This design was run with modified .lib files in place of the original ASAP7 PDK's. Gate delays, capacitances and power were changed (see the excerpt below), so these are not the results of the original ASAP7. The PDK's .lef, .gds and wire RC files are unchanged.

## src/rtl/ir_program_sequencer.sv

```systemverilog
// ir_program_sequencer: plays a small instruction buffer into the SPARC IR.
// Each stored word gives a one-cycle IR_Enable pulse, followed by GAP_CYCLES idle
// cycles. The gap can be stretched with hold, and abort stops playback.
// The number of words played is prog_len, clamped to DEPTH. issued counts load
// pulses and saturates at its maximum.
// All outputs are registered from the next-state decode, so IR_Enable is high
// exactly while the FSM sits in LOAD.
// Optional feature macro: SEQ_LOOP_EN. When it is defined and start is still
// high as the last word's gap expires, playback wraps back to entry 0.
module ir_program_sequencer #(
    parameter int IR_W       = 32,
    parameter int DEPTH      = 16,
    parameter int AW         = 4,
    parameter int GAP_CYCLES = 1,
    parameter int CNT_W      = 8
) (
    input  logic              Clk,
    input  logic              RESET,
    input  logic              prog_we,
    input  logic [AW-1:0]     prog_addr,
    input  logic [IR_W-1:0]   prog_data,
    input  logic [AW:0]       prog_len,
    input  logic              start,
    input  logic              hold,
    input  logic              abort,
    output logic [IR_W-1:0]   IR_In,
    output logic              IR_Enable,
    output logic              busy,
    output logic              done,
    output logic [AW-1:0]     idx,
    output logic [CNT_W-1:0]  issued
);

    localparam int GW = (GAP_CYCLES > 1) ? $clog2(GAP_CYCLES) : 1;
    localparam logic [GW-1:0]    GAP_LAST = GW'((GAP_CYCLES > 0) ? GAP_CYCLES - 1 : 0);
    localparam logic [AW:0]      DEPTH_L  = (AW+1)'(DEPTH);
    localparam logic [CNT_W-1:0] CNT_MAX  = {CNT_W{1'b1}};

    typedef enum logic [1:0] {IDLE, LOAD, GAP, DONE} state_t;

    state_t             state_r, state_s;
    logic [AW-1:0]      idx_r, idx_s;
    logic [GW-1:0]      gap_cnt_r, gap_cnt_s;
    logic [AW:0]        len_r, len_s;
    logic [AW:0]        len_eff_s;
    logic [AW:0]        last_s;
    logic               advance_s;
    logic               addr_ok_s;
    logic               wr_ok_s;
    logic [IR_W-1:0]    rd_data_s;
    logic [IR_W-1:0]    ir_in_r, ir_in_s;
    logic               ir_en_r, busy_r, done_r;
    logic [CNT_W-1:0]   issued_r;
    logic [IR_W-1:0]    mem_r [DEPTH];

    // Addresses beyond the buffer are only possible when DEPTH < 2**AW.
    generate
        if (DEPTH < (1 << AW)) begin : g_addr_chk
            assign addr_ok_s = ({1'b0, prog_addr} < DEPTH_L);
        end else begin : g_addr_all
            assign addr_ok_s = 1'b1;
        end
    endgenerate

    // Program writes are accepted only while not playing.
    assign wr_ok_s   = prog_we && addr_ok_s && ((state_r == IDLE) || (state_r == DONE));
    assign len_eff_s = (prog_len > DEPTH_L) ? DEPTH_L : prog_len;
    assign last_s    = len_r - (AW+1)'(1);

    // Program buffer storage; deliberately not cleared by RESET.
    always_ff @(posedge Clk) begin
        if (wr_ok_s) begin
            mem_r[prog_addr] <= prog_data;
        end else begin
            mem_r[prog_addr] <= mem_r[prog_addr];
        end
    end

    // Next-state, gap counter, index and IR word selection.
    always_comb begin
        state_s   = state_r;
        idx_s     = idx_r;
        gap_cnt_s = gap_cnt_r;
        len_s     = len_r;
        advance_s = 1'b0;
        rd_data_s = '0;
        ir_in_s   = ir_in_r;

        case (state_r)
            IDLE, DONE: begin
                if (start && (len_eff_s != '0)) begin
                    state_s = LOAD;
                    idx_s   = '0;
                    len_s   = len_eff_s;
                end else begin
                    state_s = state_r;
                end
            end
            LOAD: begin
                if (GAP_CYCLES > 0) begin
                    state_s   = GAP;
                    gap_cnt_s = '0;
                end else begin
                    advance_s = 1'b1;
                end
            end
            GAP: begin
                if (hold) begin
                    gap_cnt_s = gap_cnt_r;
                end else if (gap_cnt_r == GAP_LAST) begin
                    advance_s = 1'b1;
                end else begin
                    gap_cnt_s = gap_cnt_r + GW'(1);
                end
            end
            default: begin
                state_s = IDLE;
            end
        endcase

        if (advance_s) begin
            if ({1'b0, idx_r} != last_s) begin
                idx_s   = idx_r + AW'(1);
                state_s = LOAD;
            end else begin
`ifdef SEQ_LOOP_EN
                if (start) begin
                    idx_s   = '0;
                    state_s = LOAD;
                end else begin
                    state_s = DONE;
                end
`else
                state_s = DONE;
`endif
            end
        end else begin
            idx_s = idx_s;
        end

        if (abort) begin
            state_s = IDLE;
        end else begin
            state_s = state_s;
        end

        // A write landing in the same cycle as the read is forwarded.
        if (wr_ok_s && (prog_addr == idx_s)) begin
            rd_data_s = prog_data;
        end else begin
            rd_data_s = mem_r[idx_s];
        end

        if (state_s == LOAD) begin
            ir_in_s = rd_data_s;
        end else begin
            ir_in_s = ir_in_r;
        end
    end

    // State and registered outputs with synchronous reset.
    always_ff @(posedge Clk) begin
        if (RESET) begin
            state_r   <= IDLE;
            idx_r     <= '0;
            gap_cnt_r <= '0;
            len_r     <= '0;
            ir_in_r   <= '0;
            ir_en_r   <= 1'b0;
            busy_r    <= 1'b0;
            done_r    <= 1'b0;
            issued_r  <= '0;
        end else begin
            state_r   <= state_s;
            idx_r     <= idx_s;
            gap_cnt_r <= gap_cnt_s;
            len_r     <= len_s;
            ir_in_r   <= ir_in_s;
            ir_en_r   <= (state_s == LOAD);
            busy_r    <= (state_s == LOAD) || (state_s == GAP);
            done_r    <= (state_s == DONE);
            if ((state_s == LOAD) && (issued_r != CNT_MAX)) begin
                issued_r <= issued_r + CNT_W'(1);
            end else begin
                issued_r <= issued_r;
            end
        end
    end

    assign IR_In     = ir_in_r;
    assign IR_Enable = ir_en_r;
    assign busy      = busy_r;
    assign done      = done_r;
    assign idx       = idx_r;
    assign issued    = issued_r;

endmodule
```

## config.mk

```make
export PLATFORM = asap7
export DESIGN_NAME = ir_program_sequencer
export DESIGN_NICKNAME = d
export VERILOG_FILES = /design/src/rtl/ir_program_sequencer.sv
export SDC_FILE = /design/constraint.sdc
export NUM_CORES = 1
export LEC_CHECK = 0
export ABC_CLOCK_PERIOD_IN_PS = 1220
export BUFFER_PORTS_ARGS = -buffer_cell BUFx2_ASAP7_75t_R
export CORE_MARGIN = 1
export CORE_UTILIZATION = 60
export CORNER = TC
export DETAILED_ROUTE_END_ITERATION = 8
export PLACE_DENSITY = 0.79
export SLEW_MARGIN = 20
export SYNTH_ARGS = -nofsm -noshare
export SYNTH_HDL_FRONTEND = slang
export SYNTH_SLANG_ARGS = --single-unit
export TC_NLDM_LIB_FILES = /design/modified/asap7sc7p5t_AO_RVT_TT_nldm_211120.lib /design/modified/asap7sc7p5t_INVBUF_RVT_TT_nldm_220122.lib /design/modified/asap7sc7p5t_OA_RVT_TT_nldm_211120.lib /design/modified/asap7sc7p5t_SIMPLE_RVT_TT_nldm_211120.lib /design/modified/asap7sc7p5t_SEQ_RVT_TT_nldm_220123.lib
```

## constraint.sdc

```tcl
# times in ps, capacitances in fF
create_clock -name Clk -period 1220 [get_ports Clk]
set_clock_uncertainty 15 [all_clocks]
set_input_delay 244 -clock Clk [delete_from_list [all_inputs] [get_ports Clk]]
set_output_delay 244 -clock Clk [all_outputs]
set_load 1 [all_outputs]
```

## asap7_excerpts/config.mk

```make
# Some lines of asap7/config.mk
# A value set with ?= is a default, which the design's own settings replace.
export DONT_USE_CELLS          = *x1p*_ASAP7* *xp*_ASAP7*
export DONT_USE_CELLS          += SDF* ICG*
export IO_PLACER_H             ?= M4
export IO_PLACER_V             ?= M5
export MIN_ROUTING_LAYER       ?= M2
export MIN_CLK_ROUTING_LAYER   ?= M4
export MAX_ROUTING_LAYER       ?= M7
```

## asap7_excerpts/tech.lef

```lef
# Some lines of asap7/lef/asap7_tech_1x_201209.lef
LAYER M2
  TYPE ROUTING ;
  DIRECTION HORIZONTAL ;
  WIDTH 0.018 ;
  PITCH 0.045 0.036 ;
END M2
LAYER M3
  TYPE ROUTING ;
  DIRECTION VERTICAL ;
  PITCH 0.036 ;
  WIDTH 0.018 ;
END M3
LAYER M4
  TYPE ROUTING ;
  DIRECTION HORIZONTAL ;
  PITCH 0.048 ;
  WIDTH 0.024 ;
END M4
LAYER M5
  TYPE ROUTING ;
  DIRECTION VERTICAL ;
  PITCH 0.048 ;
  WIDTH 0.024 ;
END M5
LAYER M6
  TYPE ROUTING ;
  DIRECTION HORIZONTAL ;
  PITCH 0.064 ;
  WIDTH 0.032 ;
END M6
LAYER M7
  TYPE ROUTING ;
  DIRECTION VERTICAL ;
  PITCH 0.064 ;
  WIDTH 0.032 ;
  TYPE ROUTING ;
  DIRECTION VERTICAL ;
END M7
# Some lines of asap7/lef/asap7sc7p5t_28_R_1x_220121a.lef
SITE asap7sc7p5t
  CLASS CORE ;
  SIZE 0.054 BY 0.270 ;
END asap7sc7p5t
```

## asap7_excerpts/setRC.tcl

```tcl
# Some lines of asap7/setRC.tcl
# kohm/um and fF/um, for estimates until the routed wires are extracted.
set_layer_rc -layer M2 -resistance 4.62311E-02 -capacitance 1.84542E-01
set_layer_rc -layer M3 -resistance 3.63251E-02 -capacitance 1.53955E-01
set_layer_rc -layer M4 -resistance 2.03083E-02 -capacitance 1.89434E-01
set_layer_rc -layer M5 -resistance 1.93005E-02 -capacitance 1.71593E-01
set_layer_rc -layer M6 -resistance 1.18619E-02 -capacitance 1.76146E-01
set_layer_rc -layer M7 -resistance 1.25311E-02 -capacitance 1.47030E-01
set_wire_rc -signal -resistance 3.23151E-02 -capacitance 1.73323E-01
set_wire_rc -clock -resistance 5.13971E-02 -capacitance 1.44549E-01
```

## asap7_excerpts/modified/cells.lib

```liberty
/* Modified .lib (not the original ASAP7 values) */
/* An excerpt, not the whole library; the values are the modified ones that the flow read. It holds,
   for a selection of cell families, the type with the most instances after synthesis of run 1. It
   also covers part of the worst setup path after layout of run 1. Delay tables are given for some
   arcs of that path, cut to the rows and columns near its slews and loads. Of an arc's conditions,
   only those that set its delay on the path are kept. The other tables are samples, cut to their
   first index points. Units and nominal conditions, the same in each file, are given once. Other
   cells, attributes and tables are omitted. */
/* /design/modified/asap7sc7p5t_AO_RVT_TT_nldm_211120.lib (modified) */
library (asap7sc7p5t_AO_RVT_TT_nldm_211120) {
  delay_model : table_lookup;
  capacitive_load_unit (1,ff);
  leakage_power_unit : "1pW";
  time_unit : "1ps";
  voltage_unit : "1V";
  nom_voltage : 0.7;
  lu_table_template (delay_template_7x7_x1) {
    variable_1 : input_net_transition;
    variable_2 : total_output_net_capacitance;
  }
  power_lut_template (power_template_7x7_x1) {
    variable_1 : input_transition_time;
    variable_2 : total_output_net_capacitance;
  }
  cell (AO21x1_ASAP7_75t_R) {
    area : 0.08748;
    leakage_power () {
      value : 46.1065;
    }
    pin (Y) {
      direction : output;
      function : "(A1 * A2) + (B)";
      max_capacitance : 46.08;
      internal_power () {
        related_pin : "B";
        when : "(!A1 * !A2)";
        rise_power (power_template_7x7_x1) {
          index_1 ("5, 10");
          index_2 ("0.72, 1.44, 2.88");
          values ( \
            "0.102083, 0.106177, 0.109529", \
            "0.0978811, 0.101744, 0.10522" \
          );
        }
      }
    }
    pin (A1) {
      direction : input;
      capacitance : 0.811796;
      rise_capacitance : 0.811796;
      fall_capacitance : 0.799319;
    }
    pin (A2) {
      direction : input;
      capacitance : 0.832229;
      rise_capacitance : 0.832229;
      fall_capacitance : 0.831631;
    }
    pin (B) {
      direction : input;
      capacitance : 0.833276;
      rise_capacitance : 0.824185;
      fall_capacitance : 0.833276;
    }
  }
  cell (AO221x1_ASAP7_75t_R) {
    area : 0.1458;
    pin (Y) {
      direction : output;
      function : "(A1 * A2) + (B1 * B2) + (C)";
      max_capacitance : 46.08;
      timing () {
        related_pin : "A2";
        timing_sense : positive_unate;
        timing_type : combinational;
        when : "(A1 * B1 * !B2 * !C)";
        cell_fall (delay_template_7x7_x1) {
          index_1 ("20, 40, 80");
          index_2 ("0.72, 1.44");
          values ( \
            "34.608, 38.3865", \
            "38.6865, 42.4782", \
            "44.6884, 48.6564" \
          );
        }
      }
    }
    pin (A1) {
      direction : input;
      capacitance : 0.688989;
      rise_capacitance : 0.678785;
      fall_capacitance : 0.688989;
    }
    pin (A2) {
      direction : input;
      capacitance : 0.638905;
      rise_capacitance : 0.635672;
      fall_capacitance : 0.638905;
    }
    pin (B1) {
      direction : input;
      capacitance : 0.756041;
      rise_capacitance : 0.755762;
      fall_capacitance : 0.756041;
    }
    pin (B2) {
      direction : input;
      capacitance : 0.708033;
      rise_capacitance : 0.708033;
      fall_capacitance : 0.699931;
    }
    pin (C) {
      direction : input;
      capacitance : 0.703221;
      rise_capacitance : 0.693868;
      fall_capacitance : 0.703221;
    }
  }
}
/* /design/modified/asap7sc7p5t_INVBUF_RVT_TT_nldm_220122.lib (modified) */
library (asap7sc7p5t_INVBUF_RVT_TT_nldm_211120) {
  lu_table_template (delay_template_7x7_x1) {
    variable_1 : input_net_transition;
    variable_2 : total_output_net_capacitance;
  }
  cell (BUFx2_ASAP7_75t_R) {
    area : 0.0729;
    leakage_power () {
      value : 95.4982;
    }
    pin (Y) {
      direction : output;
      function : "A";
      max_capacitance : 92.16;
    }
    pin (A) {
      direction : input;
      capacitance : 0.68922;
      rise_capacitance : 0.68922;
      fall_capacitance : 0.689157;
    }
  }
  cell (BUFx3_ASAP7_75t_R) {
    area : 0.08748;
    pin (Y) {
      direction : output;
      function : "A";
      max_capacitance : 92.16;
      timing () {
        related_pin : "A";
        timing_sense : positive_unate;
        timing_type : combinational;
        cell_fall (delay_template_7x7_x1) {
          index_1 ("80, 160");
          index_2 ("23.04, 46.08, 92.16");
          values ( \
            "102.705, 143.476, 224.907", \
            "123.686, 164.514, 246.042" \
          );
        }
      }
    }
    pin (A) {
      direction : input;
      capacitance : 0.812171;
      rise_capacitance : 0.812171;
      fall_capacitance : 0.81214;
    }
  }
  cell (INVx1_ASAP7_75t_R) {
    area : 0.04374;
    leakage_power () {
      value : 35.2996;
    }
    pin (Y) {
      direction : output;
      function : "!A";
      max_capacitance : 46.08;
      timing () {
        related_pin : "A";
        timing_sense : negative_unate;
        timing_type : combinational;
        cell_fall (delay_template_7x7_x1) {
          index_1 ("160, 320");
          index_2 ("2.88, 5.76, 11.52");
          values ( \
            "56.7878, 81.5722, 117.925", \
            "74.9889, 109.22, 159.588" \
          );
        }
      }
    }
    pin (A) {
      direction : input;
      capacitance : 0.923693;
      rise_capacitance : 0.923693;
      fall_capacitance : 0.923274;
    }
  }
}
/* /design/modified/asap7sc7p5t_OA_RVT_TT_nldm_211120.lib (modified) */
library (asap7sc7p5t_OA_RVT_TT_nldm_211120) {
  lu_table_template (delay_template_7x7_x1) {
    variable_1 : input_net_transition;
    variable_2 : total_output_net_capacitance;
  }
  cell (OA211x2_ASAP7_75t_R) {
    area : 0.11664;
    leakage_power () {
      value : 98.2365;
    }
    pin (Y) {
      direction : output;
      function : "(A1 * B * C) + (A2 * B * C)";
      max_capacitance : 92.16;
      timing () {
        related_pin : "A1";
        timing_sense : positive_unate;
        timing_type : combinational;
        cell_rise (delay_template_7x7_x1) {
          index_1 ("5, 10");
          index_2 ("1.44, 2.88, 5.76");
          values ( \
            "25.5282, 29.5909, 36.374", \
            "26.8955, 30.9633, 37.7383" \
          );
        }
      }
    }
    pin (A1) {
      direction : input;
      capacitance : 0.502735;
      rise_capacitance : 0.497617;
      fall_capacitance : 0.502735;
    }
    pin (A2) {
      direction : input;
      capacitance : 0.532415;
      rise_capacitance : 0.532151;
      fall_capacitance : 0.532415;
    }
    pin (B) {
      direction : input;
      capacitance : 0.405626;
      rise_capacitance : 0.405626;
      fall_capacitance : 0.399175;
    }
    pin (C) {
      direction : input;
      capacitance : 0.416588;
      rise_capacitance : 0.416588;
      fall_capacitance : 0.407732;
    }
  }
}
/* /design/modified/asap7sc7p5t_SIMPLE_RVT_TT_nldm_211120.lib (modified) */
library (asap7sc7p5t_SIMPLE_RVT_TT_nldm_211120) {
  lu_table_template (delay_template_7x7_x1) {
    variable_1 : input_net_transition;
    variable_2 : total_output_net_capacitance;
  }
  power_lut_template (power_template_7x7_x1) {
    variable_1 : input_transition_time;
    variable_2 : total_output_net_capacitance;
  }
  cell (AND2x2_ASAP7_75t_R) {
    area : 0.08748;
    pin (Y) {
      direction : output;
      function : "(A * B)";
      max_capacitance : 92.16;
      timing () {
        related_pin : "A";
        timing_sense : positive_unate;
        timing_type : combinational;
        cell_fall (delay_template_7x7_x1) {
          index_1 ("80, 160");
          index_2 ("1.44, 2.88");
          values ( \
            "65.1149, 70.4433", \
            "86.838, 92.7356" \
          );
        }
      }
    }
    pin (A) {
      direction : input;
      capacitance : 0.570325;
      rise_capacitance : 0.570325;
      fall_capacitance : 0.554722;
    }
    pin (B) {
      direction : input;
      capacitance : 0.62106;
      rise_capacitance : 0.620709;
      fall_capacitance : 0.62106;
    }
  }
  cell (AND3x1_ASAP7_75t_R) {
    area : 0.08748;
    leakage_power () {
      value : 75.57;
    }
    pin (Y) {
      direction : output;
      function : "(A * B * C)";
      max_capacitance : 46.08;
    }
    pin (A) {
      direction : input;
      capacitance : 0.695911;
      rise_capacitance : 0.69514;
      fall_capacitance : 0.695911;
    }
    pin (B) {
      direction : input;
      capacitance : 0.652558;
      rise_capacitance : 0.652558;
      fall_capacitance : 0.638499;
    }
    pin (C) {
      direction : input;
      capacitance : 0.651702;
      rise_capacitance : 0.651702;
      fall_capacitance : 0.636347;
    }
  }
  cell (NAND2x1_ASAP7_75t_R) {
    area : 0.08748;
    leakage_power () {
      value : 60.2154;
    }
    pin (Y) {
      direction : output;
      function : "(!A) + (!B)";
      max_capacitance : 46.08;
      timing () {
        related_pin : "A";
        timing_sense : negative_unate;
        timing_type : combinational;
        cell_rise (delay_template_7x7_x1) {
          index_1 ("80, 160, 320");
          index_2 ("11.52, 23.04");
          values ( \
            "89.7896, 139.37", \
            "121.905, 172.933", \
            "168.566, 235.817" \
          );
        }
      }
    }
    pin (A) {
      direction : input;
      capacitance : 1.13871;
      rise_capacitance : 1.13871;
      fall_capacitance : 1.09707;
    }
    pin (B) {
      direction : input;
      capacitance : 1.13888;
      rise_capacitance : 1.13717;
      fall_capacitance : 1.13888;
    }
  }
  cell (NOR2x1_ASAP7_75t_R) {
    area : 0.08748;
    leakage_power () {
      value : 39.3901;
    }
    pin (Y) {
      direction : output;
      function : "(!A * !B)";
      max_capacitance : 46.08;
      timing () {
        related_pin : "A";
        timing_sense : negative_unate;
        timing_type : combinational;
        cell_rise (delay_template_7x7_x1) {
          index_1 ("5, 10");
          index_2 ("0.72, 1.44, 2.88");
          values ( \
            "15.5735, 20.2814, 29.5559", \
            "18.0966, 22.8416, 32.1643" \
          );
        }
      }
      internal_power () {
        related_pin : "B";
        rise_power (power_template_7x7_x1) {
          index_1 ("5, 10");
          index_2 ("0.72, 1.44");
          values ( \
            "0.152814, 0.155809", \
            "0.14797, 0.152578" \
          );
        }
      }
    }
    pin (A) {
      direction : input;
      capacitance : 1.43194;
      rise_capacitance : 1.37815;
      fall_capacitance : 1.43194;
    }
    pin (B) {
      direction : input;
      capacitance : 1.45457;
      rise_capacitance : 1.45457;
      fall_capacitance : 1.45104;
    }
  }
  cell (OR3x1_ASAP7_75t_R) {
    area : 0.08748;
    leakage_power () {
      value : 59.2719;
    }
    pin (Y) {
      direction : output;
      function : "(A) + (B) + (C)";
      max_capacitance : 46.08;
    }
    pin (A) {
      direction : input;
      capacitance : 0.727556;
      rise_capacitance : 0.727556;
      fall_capacitance : 0.724977;
    }
    pin (B) {
      direction : input;
      capacitance : 0.680266;
      rise_capacitance : 0.666344;
      fall_capacitance : 0.680266;
    }
    pin (C) {
      direction : input;
      capacitance : 0.680618;
      rise_capacitance : 0.665397;
      fall_capacitance : 0.680618;
    }
  }
  cell (OR3x2_ASAP7_75t_R) {
    area : 0.10206;
    pin (Y) {
      direction : output;
      function : "(A) + (B) + (C)";
      max_capacitance : 92.16;
      timing () {
        related_pin : "B";
        timing_sense : positive_unate;
        timing_type : combinational;
        cell_fall (delay_template_7x7_x1) {
          index_1 ("20, 40");
          index_2 ("11.52, 23.04, 46.08, 92.16");
          values ( \
            "60.8294, 80.9985, 119.595, 196.124", \
            "65.7091, 85.869, 124.472, 200.99" \
          );
        }
      }
    }
    pin (A) {
      direction : input;
      capacitance : 0.727496;
      rise_capacitance : 0.727496;
      fall_capacitance : 0.726582;
    }
    pin (B) {
      direction : input;
      capacitance : 0.677868;
      rise_capacitance : 0.663881;
      fall_capacitance : 0.677868;
    }
    pin (C) {
      direction : input;
      capacitance : 0.713978;
      rise_capacitance : 0.699741;
      fall_capacitance : 0.713978;
    }
  }
  cell (XNOR2x2_ASAP7_75t_R) {
    area : 0.16038;
    leakage_power () {
      value : 156.114;
    }
    pin (Y) {
      direction : output;
      function : "(A * B) + (!A * !B)";
      max_capacitance : 92.16;
      timing () {
        related_pin : "B";
        timing_sense : positive_unate;
        timing_type : combinational;
        when : "A";
        cell_fall (delay_template_7x7_x1) {
          index_1 ("80, 160, 320");
          index_2 ("1.44, 2.88, 5.76");
          values ( \
            "49.9553, 54.5393, 61.9252", \
            "62.3032, 67.2596, 75.0688", \
            "79.852, 85.3704, 93.8281" \
          );
        }
      }
    }
    pin (A) {
      direction : input;
      capacitance : 1.11855;
      rise_capacitance : 1.11365;
      fall_capacitance : 1.11855;
    }
    pin (B) {
      direction : input;
      capacitance : 1.0814;
      rise_capacitance : 1.0814;
      fall_capacitance : 0.961135;
    }
  }
}
/* /design/modified/asap7sc7p5t_SEQ_RVT_TT_nldm_220123.lib (modified) */
library (asap7sc7p5t_SEQ_RVT_TT_nldm_220123) {
  lu_table_template (delay_template_7x7) {
    variable_1 : input_net_transition;
    variable_2 : total_output_net_capacitance;
  }
  power_lut_template (passive_power_template_7x1) {
    variable_1 : input_transition_time;
  }
  cell (DFFHQNx1_ASAP7_75t_R) {
    area : 0.2916;
    leakage_power () {
      value : 197.574;
    }
    pin (QN) {
      direction : output;
      function : "IQN";
      max_capacitance : 46.08;
      timing () {
        related_pin : "CLK";
        timing_sense : non_unate;
        timing_type : rising_edge;
        cell_rise (delay_template_7x7) {
          index_1 ("10, 20, 40");
          index_2 ("2.88, 5.76, 11.52, 23.04");
          values ( \
            "93.3703, 113.595, 149.52, 218.904", \
            "98.3236, 118.55, 154.475, 223.866", \
            "106.545, 126.765, 162.71, 232.077" \
          );
        }
      }
    }
    pin (CLK) {
      direction : input;
      capacitance : 0.607662;
      rise_capacitance : 0.607318;
      fall_capacitance : 0.607662;
      internal_power () {
        when : "(!D * !QN)";
        fall_power (passive_power_template_7x1) {
          index_1 ("5, 10, 20");
          values ( \
            "0.395948, 0.393579, 0.389509" \
          );
        }
      }
    }
    pin (D) {
      direction : input;
      capacitance : 0.715292;
      rise_capacitance : 0.715292;
      fall_capacitance : 0.711304;
    }
    ff (IQN,IQNN) {
      clocked_on : "CLK";
      next_state : "!D";
    }
  }
}
```

(results with the modified .lib)
; ---- After elaboration in Yosys (flattened, before gate mapping)
; Memories as Yosys holds them, arrays and structs flattened. A register that Yosys moved wholly into a read port is not among the register bits.
; Index checks and enable logic that the tools add are counted.
[totals]
register_bits = 23
ram_bits = 512
in_bits = 47
out_inout_bits = 47
word_cells = 57
mem_count = 1
[classes]
add_sub_neg = 4
order_cmp = 1
eq_ne = 10
mux = 20
bitwise_logic = 1
n_reduce_logical = 12
[mem_list]
columns = name, words, width, rd, rd_clocked_by_memory_dff, write_ports, line_no
row1 = mem_r, 16, 32, 1, 1, 1, 54  ; logic [IR_W-1:0] mem_r [DEPTH];
[ops]
columns = operator, count
row1 = two-way mux 32 bit, 1
row2 = two-way mux 4 bit, 4
row3 = adder 8 x 1 -> 8 bit (second input constant), 1
row4 = equality test 2 bit (second input constant), 4
row5 = two-way mux 1 bit, 8
row6 = two-way mux 2 bit, 4
row7 = inequality test 8 bit (second input constant), 1
row8 = AND reduction 2 bit, 3
row9 = > comparator 5 bit (second input constant), 1
row10 = two-way mux 5 bit, 1
row11 = inequality test 4 x 5 -> 1 bit, 1
row12 = nonzero test 5 bit, 1
row13 = subtractor 5 x 1 -> 5 bit (second input constant), 1
row14 = adder 4 x 1 -> 4 bit (second input constant), 1
row15 = equality test 2 x 1 -> 1 bit (second input constant), 2
row16 = one-hot mux 2 bit (2 select lines), 1
row17 = logical AND 1 bit, 3
row18 = zero test 2 bit, 1
row19 = logical OR 1 bit, 2
row20 = inequality test 2 bit (second input constant), 1
row21 = one-hot mux 1 bit (2 select lines), 1
row22 = nonzero test 2 bit, 1
row23 = OR reduction 2 bit, 1
row24 = adder 1 bit (second input constant), 1
row25 = other kinds (2), 2

; ---- Longest topological paths before layout
; Gate-level depths: netlist of run 1.
[depth]
depth_word = 10
depth_mapped = 12
ltp_nobuf = 9

; ---- Worst setup path before layout of run 1
; OpenSTA, ideal clock, no wires.
[synth_timing]
path_kind = input -> register
startpoint = input port prog_len[0]
endpoint = register ir_in_r[30] (netlist: IR_In[30]), read port of mem_r
setup_ps = 30.8
arrival_time_ps = 698.5
required_time_ps = 1174.2
path_slack_ps = 475.7
stages = 10
path_cell_list = OR5x1 > AND3x1 > BUFx2 > OA31x2 > BUFx2 > BUFx2 > OA211x2 > AND3x1 > OAI21x1 > AO31x2
[synth_between]
elab_chain_len = 9
elab_cells_between_ends = 13
[synth_rtl]
columns = element, line_no
row1 = "start, declared", 22  ; input logic [AW:0] prog_len,
row2 = > comparator 5 bit, 67  ; assign len_eff_s = (prog_len > DEPTH_L) ? DEPTH_L : prog_len;
row3 = two-way mux 5 bit *, 67
row4 = nonzero test 5 bit *, 91  ; if (start && (len_eff_s != '0)) begin
row5 = logical AND 1 bit *, 91
row6 = two-way mux 2 bit, 91
row7 = one-hot mux 2 bit (2 select lines), 89  ; case (state_r)
row8 = two-way mux 2 bit, 121  ; if (advance_s) begin
row9 = two-way mux 2 bit, 141  ; if (abort) begin
row10 = equality test 2 x 1 -> 1 bit, 154  ; if (state_s == LOAD) begin
row11 = "end, declared", 51  ; logic [IR_W-1:0] ir_in_r, ir_in_s;
; Mark *: on every way between the ends. The rest lies on a longest branch, timed or not.
; A chain may end at the register's enable or synchronous reset.

; ---- Worst setup path in the final report of run 1
[layout_timing]
startpoint = register idx_r[0] (netlist: idx[0])
endpoint = register ir_in_r[14] (netlist: IR_In[14]), read port of mem_r
[layout_between]
elab_chain_len = 5
elab_cells_between_ends = 10
[layout_rtl]
columns = element, line_no
row1 = "start, declared", 42  ; logic [AW-1:0] idx_r, idx_s;
row2 = "start signal, assigned", 175  ; idx_r <= idx_s;
row3 = inequality test 4 x 5 -> 1 bit, 122  ; if ({1'b0, idx_r} != last_s) begin
row4 = two-way mux 2 bit, 122
row5 = two-way mux 2 bit, 121
row6 = two-way mux 2 bit, 141
row7 = equality test 2 x 1 -> 1 bit, 154
; Several ways; a longest one is shown, not always the timed one.

; ---- Cells and area after synthesis of run 1, for the excerpt's cell types
[synth_cell_usage]
columns = cell_type, count, total_area_um2
row1 = DFFHQNx1, 566, 165.046
row2 = AO21x1, 551, 48.201
row3 = NOR2x1, 521, 45.577
row4 = BUFx2, 313, 22.818
row5 = OA211x2, 152, 17.729
row6 = OR3x1, 128, 11.197
row7 = AND3x1, 95, 8.311
row8 = INVx1, 75, 3.280
row9 = AND2x2, 30, 2.624
row10 = BUFx3, 20, 1.750
row11 = NAND2x1, 14, 1.225
row12 = XNOR2x2, 8, 1.283
row13 = AO221x1, 5, 0.729
row14 = OR3x2, 1, 0.102
row15 = other types (25), 627, 76.866
row16 = all cells, 3106, 406.738

; ---- Slew, load and delay along the final worst setup path of run 1
; Loads are pin plus wire capacitance. Wire resistance can move a delay away from a plain table lookup.
[layout_launch]
path_kind = register -> register
launch_clk_at_ps = 190.7
[layout_path_arcs]
columns = cell_type, pins, edge_in_out, wire_delay_in_ps, input_transition_ps, output_load_fF, arc_delay_ps, out_arrival_ps
row1 = DFFHQNx1, CLK->QN, rise->rise, 0.0, 37.8, 11.15, 158.9, 349.6
row2 = INVx1, A->Y, rise->fall, 1.2, 167.6, 4.57, 72.1, 422.9
row3 = BUFx3, A->Y, fall->fall, 0.1, 91.2, 25.84, 107.3, 530.3
row4 = NAND2x1, A->Y, fall->rise, 3.8, 112.5, 19.08, 133.7, 667.9
row5 = OR2x2, B->Y, rise->rise, 1.0, 226.1, 0.89, 51.5, 720.5
row6 = AO21x2, B->Y, rise->rise, 0.1, 15.7, 31.76, 72.3, 792.8
row7 = AOI211x1, A2->Y, rise->fall, 5.1, 170.3, 9.35, 122.7, 920.6
row8 = XNOR2x2, B->Y, fall->fall, 1.0, 164.6, 4.87, 73.0, 994.6
row9 = OR3x2, B->Y, fall->fall, 0.4, 33.1, 38.09, 103.7, 1098.7
row10 = AND2x2, A->Y, fall->fall, 2.2, 153.9, 1.51, 85.4, 1186.3
row11 = AO221x1, A2->Y, fall->fall, 0.1, 23.3, 0.92, 36.3, 1222.7
[layout_capture]
arrival_time_ps = 1222.8
required_time_ps = 1395.2
path_slack_ps = 172.4

(results with the modified .lib)
==> impl_metrics.env, run 1 <==
export IMPL_status="complete, no violations"
export IMPL_cts_setup_buffers=0
export IMPL_pwr_density_cell_mw_per_mm2=3527
export IMPL_route_detailed_drc=0
export IMPL_rsz0062_at_grt="no"
export IMPL_power_frac_clock=0.280
export IMPL_setup_ws_ps=172.4
export IMPL_path_delay_family="simple AND/OR/NAND/NOR gates"
export IMPL_cts_resized=0
export IMPL_hold_depth=3
export IMPL_ys_seq_elements=566
export IMPL_hold_start="abort"
export IMPL_drtIter0Drc=754
export IMPL_vdd_drop_max_v=0.001950
export IMPL_slowest_stage="DFFHQNx1"
export IMPL_finalWirelength_mm=9.920
export IMPL_layout_drive_gt1_share=0.2650
export IMPL_core_sq_um=673.2
export IMPL_comb_power_share=0.256
export IMPL_dieHeight_um=28.04
export IMPL_p_sw_frac=0.3817
export IMPL_synthFlopType="DFFHQNx1"
export IMPL_reg2reg_to="IR_In[14]"
export IMPL_cts_tree="done"
export IMPL_clock_latency_ps=194
export IMPL_ys_seq_area_frac=0.4058
export IMPL_worst_setup_path_start_kind="flop"
export IMPL_cts_root_buf="BUFx8"
export IMPL_worst_slew_pin_slew_ps=259.0
export IMPL_num_rows=96
export IMPL_placed_cell_area_sq_um=402.8
export IMPL_p_seq_frac=0.464
export IMPL_gp_congestion=0.5854
export IMPL_worstSetupStartpoint="idx[0]"
export IMPL_hp_class="in2reg"
export IMPL_intPower_w=0.0009145
export IMPL_netSwitchingPower_w=0.0005646
export IMPL_synthDistinctLibCells=39
export IMPL_finalSetupViolations=0
export IMPL_critPathBufInv=2
export IMPL_die_w_um=28.04
export IMPL_synth_most_common_cell="DFFHQNx1"
export IMPL_async_flop_share=0
export IMPL_crit_path_max_incr_delay_ps=159
export IMPL_io_pins=94
export IMPL_numPortBuffers=93
export IMPL_crit_path_end_kind="flop"
export IMPL_post_route_min_period_ps=1048
export IMPL_maxSlewViolCount=0
export IMPL_syn_area_sq_um=406.7
export IMPL_antenna_cells=0
export IMPL_grt_pass1_vias=25960
export IMPL_ant_nets=0
export IMPL_holdPathEnd="state_r[0]"
export IMPL_synth_top_area_share=0.4058
export IMPL_nets=3020
export IMPL_start_util=0.6041
export IMPL_hold_viol=0
export IMPL_synth_fp_nets=3153
export IMPL_cts_buffers=27
export IMPL_tns_ps=0
export IMPL_yosys_top_cells_area="DFFHQNx1 41%, AO21x1 12%, NOR2x1 11%, BUFx2 5.6%, OA22x2 4.4%"
export IMPL_cts_buffer_depth=3
export IMPL_fin_util=0.6230
export IMPL_yosys_area_top_type="DFFHQNx1"
export IMPL_cp_depth=10
export IMPL_grt_pass1_wl_mm=14.68
export IMPL_drv_cap=0
export IMPL_synth_avg_cell_area_sq_um=0.1310
export IMPL_fmax_ghz=0.9546
export IMPL_crit_arrival_ps=1223
export IMPL_hpwl_mm=5.736
export IMPL_syn_inst=3106
export IMPL_vias=29250
export IMPL_drtPass1Iterations=4
export IMPL_period_share=0.8587
export IMPL_holdBufCountCts=0
export IMPL_drt_vias_per_instance=9.046
export IMPL_ff2ff_path_depth=10
export IMPL_cts_clk_slew_worst_paths_ps=39
export IMPL_grt_max_degree=89
export IMPL_cp_cell_sequence="INVx1, BUFx3, NAND2x1, OR2x2, AO21x2, AOI211x1, XNOR2x2, OR3x2, AND2x2, AO221x1"
export IMPL_htreeDepth=1
export IMPL_timing_rr_start="idx[0]"
export IMPL_detailedPlace_worstSlack_ps=197.9
export IMPL_synthTopCellsByCount="566 x DFFHQNx1, 551 x AO21x1, 521 x NOR2x1"
export IMPL_clkSinkCount=566
export IMPL_die_area_sq_um=786.0
export IMPL_max_slew_margin_rel=0.1908
export IMPL_p_leak_nw=249.7
export IMPL_final_area_sq_um=419.4
export IMPL_syn_to_final_growth_pct=3.115
export IMPL_fill_cells=3164
export IMPL_r2r_slack_ps=172
export IMPL_grt_overflow=0
export IMPL_crit_path_max_fanout=33
export IMPL_ys_warn_count=1
export IMPL_critPathRequiredTime_ps=1395
export IMPL_setup_worst_path_class="reg2reg"
export IMPL_grt_total_usage=0.1450
export IMPL_post_drt_wl_per_cell_um=3.067
[final cells by class]
cell class                      instances  area [sq um]  share of cell area
Clock inverter                         14         1.618            0.003859
Inverter                               75         3.281            0.007822
Tap cell                              241         7.028             0.01676
Multi-Input combinational cell       2132         213.9              0.5099
Sequential cell                       566         165.0              0.3935
Timing Repair Buffer                  171         18.27             0.04356
Clock buffer                           35         10.31             0.02458
[layout by cell type (no fill, tap or decap), drive strengths merged, types with 2 or more instances in the layout]
master and n:
AO31 5, OA21 94, OA31 6, AO211 23, OR3 129, NOR2 521, CKINVDC 2, NAND3 3
OA211 152, OAI21 57, INV 87, OR4 64, OA222 17, XNOR2 8, AOI221 2, AO221 5
NAND2 15, AND2 30, DFFHQN 566, AOI21 15, AO21 552, AND5 2, OR5 3, BUF 206
AOI211 7, AND3 96, OAI22 6, AO32 39, AO22 4, OA22 124, AND4 44, OR2 107
[metal layers]
metal | GRT usage | wire, um | vias up | part of all wire
M1 | - | - | 10700 | -
M2 | 0.3417 | 3372 | 16060 | 0.34
M3 | 0.3096 | 4942 | 2324 | 0.50
M4 | 0.03195 | 1399 | 169 | 0.14
M5 | 0.01912 | 187 | 6 | 0.019
M6 | 0 | 17 | 0 | 0.0017
M7 | 0 | 0 | - | 0
[worst max-delay path by stage]
stage,endpoint
floorplan,IR_In[30]
global placement,IR_In[14]
detailed placement,IR_In[14]
CTS,IR_In[14]
global route,IR_In[14]
finish,IR_In[14]
[power by group through the flow]
stage	combinational (W)	clock (W)	sequential (W)
after CTS	0.000374	0.000414	0.000684
final	0.000378	0.000415	0.000686
after global routing	0.000395	0.000429	0.000694
after detailed placement	0.000372	0	0.000700
after floorplan	0.000344	0	0.000686
after global placement	0.000366	0	0.000696
[worst register-to-register path, delay by kind of cell, from the launching register on]
kind                      cells  stage delay, ps
AOI/OAI and AO/OA             3             237
DFF                           1             159
xor gates and xnor gates      1              74
and+or+nand+nor               4             382
buffers and inverters         2             181
[state kept, by name, indices dropped and copies added (netlist names)]
name and count:
idx 4, IR_In 32, len_r 5, busy 1
issued 8, IR_Enable 1, state_r 2, mem_r 512
done 1
[cells by family (layout without fill, tap and decap cells)]
family / Yosys count / after routing / synth area share
AOI/OAI and AO/OA: 1108 / 1108 / 0.2981
xor gates and xnor gates: 9 / 9 / 0.003549
buffers and inverters: 408 / 295 / 0.06847
DFF: 566 / 566 / 0.4058
and+or+nand+nor: 1015 / 1015 / 0.2241
[metrics by stage]
step	total power [W]	std cells	hold slack [ps]
after global placement	0.001062	3162	75.04
final	0.001479	3234	63.50
after floorplan	0.001029	3106	72.64
after detailed placement	0.001072	3166	77.45
after CTS	0.001473	3215	59.23
after global routing	0.001518	3234	55.98
No activity file was read; power rests on OpenSTA's default activity.
==> run 2: changes to the inputs <==
RECOVER_POWER = 100   (was unset)
(results with the modified .lib)
==> run 2 against run 1 <==
Against the previous run:
- the run now ends with slew limit unresolved
- first-iteration DRC count shrank 6.4%
- highest routed layer is now M5
- total power is essentially flat
- worst hold slack gained 0.13 ps
- core utilization shrank 0.56 points
- count of clock-buffer cells in the layout is the same
- maximum frequency shrank 5.4%
- register-to-register slack lost 60 ps
- sequential cell count is the same
- die area is the same
==> impl_metrics.env, run 2 (synthesis gave the netlist of run 1 again) <==
export IMPL_pwr_density_cell_mw_per_mm2=3561
export IMPL_route_detailed_drc=0
export IMPL_vdd_drop_max_v=0.001944
export IMPL_critPathRequiredTime_ps=1366
export IMPL_syn_to_final_growth_pct=2.183
export IMPL_largest_register="mem_r"
export IMPL_highest_layer="M5"
export IMPL_cts_clk_slew_worst_paths_ps=39
export IMPL_clock_latency_ps=193
export IMPL_num_rows=96
export IMPL_period_share=0.9075
export IMPL_clkSinkCount=566
export IMPL_dr_wl_m3_mm=4.939
export IMPL_drt_vias_per_instance=9.038
export IMPL_ant_nets=0
export IMPL_die_w_um=28.04
export IMPL_placed_cells=3166
export IMPL_hold_viol=0
export IMPL_gp_congestion=0.5854
export IMPL_cts_setup_buffers=0
export IMPL_tns_ps=0
export IMPL_hpwl_mm=5.736
export IMPL_io_pins=94
export IMPL_largest_reg_flops=512
export IMPL_grt_overflow=0
export IMPL_nets=3020
export IMPL_antenna_cells=0
export IMPL_maxSlewViolCount=641
export IMPL_detailedPlace_worstSlack_ps=197.9
export IMPL_drt_m2_wl_mm=3.342
export IMPL_grt_pass1_wl_mm=14.68
export IMPL_finalSetupViolations=0
export IMPL_dieHeight_um=28.04
export IMPL_final_cell_mix="566 x DFFHQNx1, 551 x AO21x1, 521 x NOR2x1"
export IMPL_post_route_min_period_ps=1107
export IMPL_cts_resized=0
export IMPL_holdWs_ps=63.62
export IMPL_p_leak_nw=241.1
export IMPL_rsz0062_at_grt="no"
export IMPL_worst_slew_pin_slew_ps=567.1
export IMPL_fin_cells=3234
export IMPL_drtIter0Drc=706
export IMPL_finalWirelength_mm=9.908
export IMPL_cts_buffer_depth=3
export IMPL_crit_path_end_kind="flop"
export IMPL_holdBufCountCts=0
export IMPL_cts_tree="done"
export IMPL_die_area_sq_um=786.0
export IMPL_start_util=0.6041
export IMPL_final_common_cell="DFFHQNx1"
export IMPL_grt_max_degree=89
export IMPL_setup_worst_path_class="reg2reg"
export IMPL_vias=29230
export IMPL_grt_pass1_vias=25960
export IMPL_max_slew_margin_rel=-0.7722
export IMPL_setup_ws_ps=112.9
export IMPL_fmax_ghz=0.9033
export IMPL_status="finished with violations"
export IMPL_cts_buffers=27
export IMPL_grt_total_usage=0.1450
export IMPL_drtPass1Iterations=4
export IMPL_htreeDepth=1
export IMPL_core_sq_um=673.2
export IMPL_crit_path_max_fanout=50
export IMPL_wl_m4_mm=1.443
export IMPL_numPortBuffers=93
export IMPL_layout_drive_gt1_share=0.2639
export IMPL_hp_class="in2reg"
export IMPL_violations="slew limit"
export IMPL_cts_root_buf="BUFx8"
export IMPL_post_drt_wl_per_cell_um=3.064
export IMPL_drv_cap=0
export IMPL_crit_arrival_ps=1253
export IMPL_worst_setup_path_start_kind="flop"
[run 2: critical path: stages, from the launching register on]
cell and delay [ps]:
DFFHQNx1 170, XOR2x2 79, OR3x1 41, AOI21x1 52, AO21x1 171, BUFx2 282, AO211x2 103, AND4x1 53
OR4x1 23, AO32x1 27, AO221x1 32
[run 2: worst paths after layout]
kind,endpoint,from,slack (ps),cells after the start
worst max-delay path,IR_In[14],idx[1],113,10
worst min-delay path,state_r[0],abort,64,3
worst max register to register,IR_In[14],idx[1],113,10
worst min register to register,issued[7],issued[7],78,1
[run 2: area by class of cell]
class                      instances  area [sq um]
fill                            3211         257.6
clock buffer                      35         10.31
timing repair buffer             171         14.73
tap                              241         7.028
sequential                       566         165.0
clock inverter                    14         1.618
multi-input combinational       2132         213.6
inverter                          75         3.281
[run 2: metrics by stage]
step / cell area, sq um / utilization / total power (W)
2_1_floorplan: 406.7 / - / 0.001029
3_3_place_gp: 402.4 / 0.5977 / 0.001062
3_5_place_dp: 402.8 / 0.5983 / 0.001072
4_1_cts: 414.7 / 0.6160 / 0.001473
5_1_grt: 415.6 / 0.6173 / 0.001519
6_report: 415.6 / 0.6173 / 0.001480
[run 2: power by group]
part	total, W	internal [W]	switching [W]
clock network	0.000415	0.000177	0.000238
registers	0.000686	0.000535	0.000151
logic	0.000379	0.000203	0.000176
[run 2: routing by layer]
metal / GRT usage / vias up
M4: 0.03195 / 186
M6: 0 / 0
M2: 0.3417 / 16010
M1: - / 10700
M3: 0.3096 / 2330
M7: 0 / -
M5: 0.01912 / 0
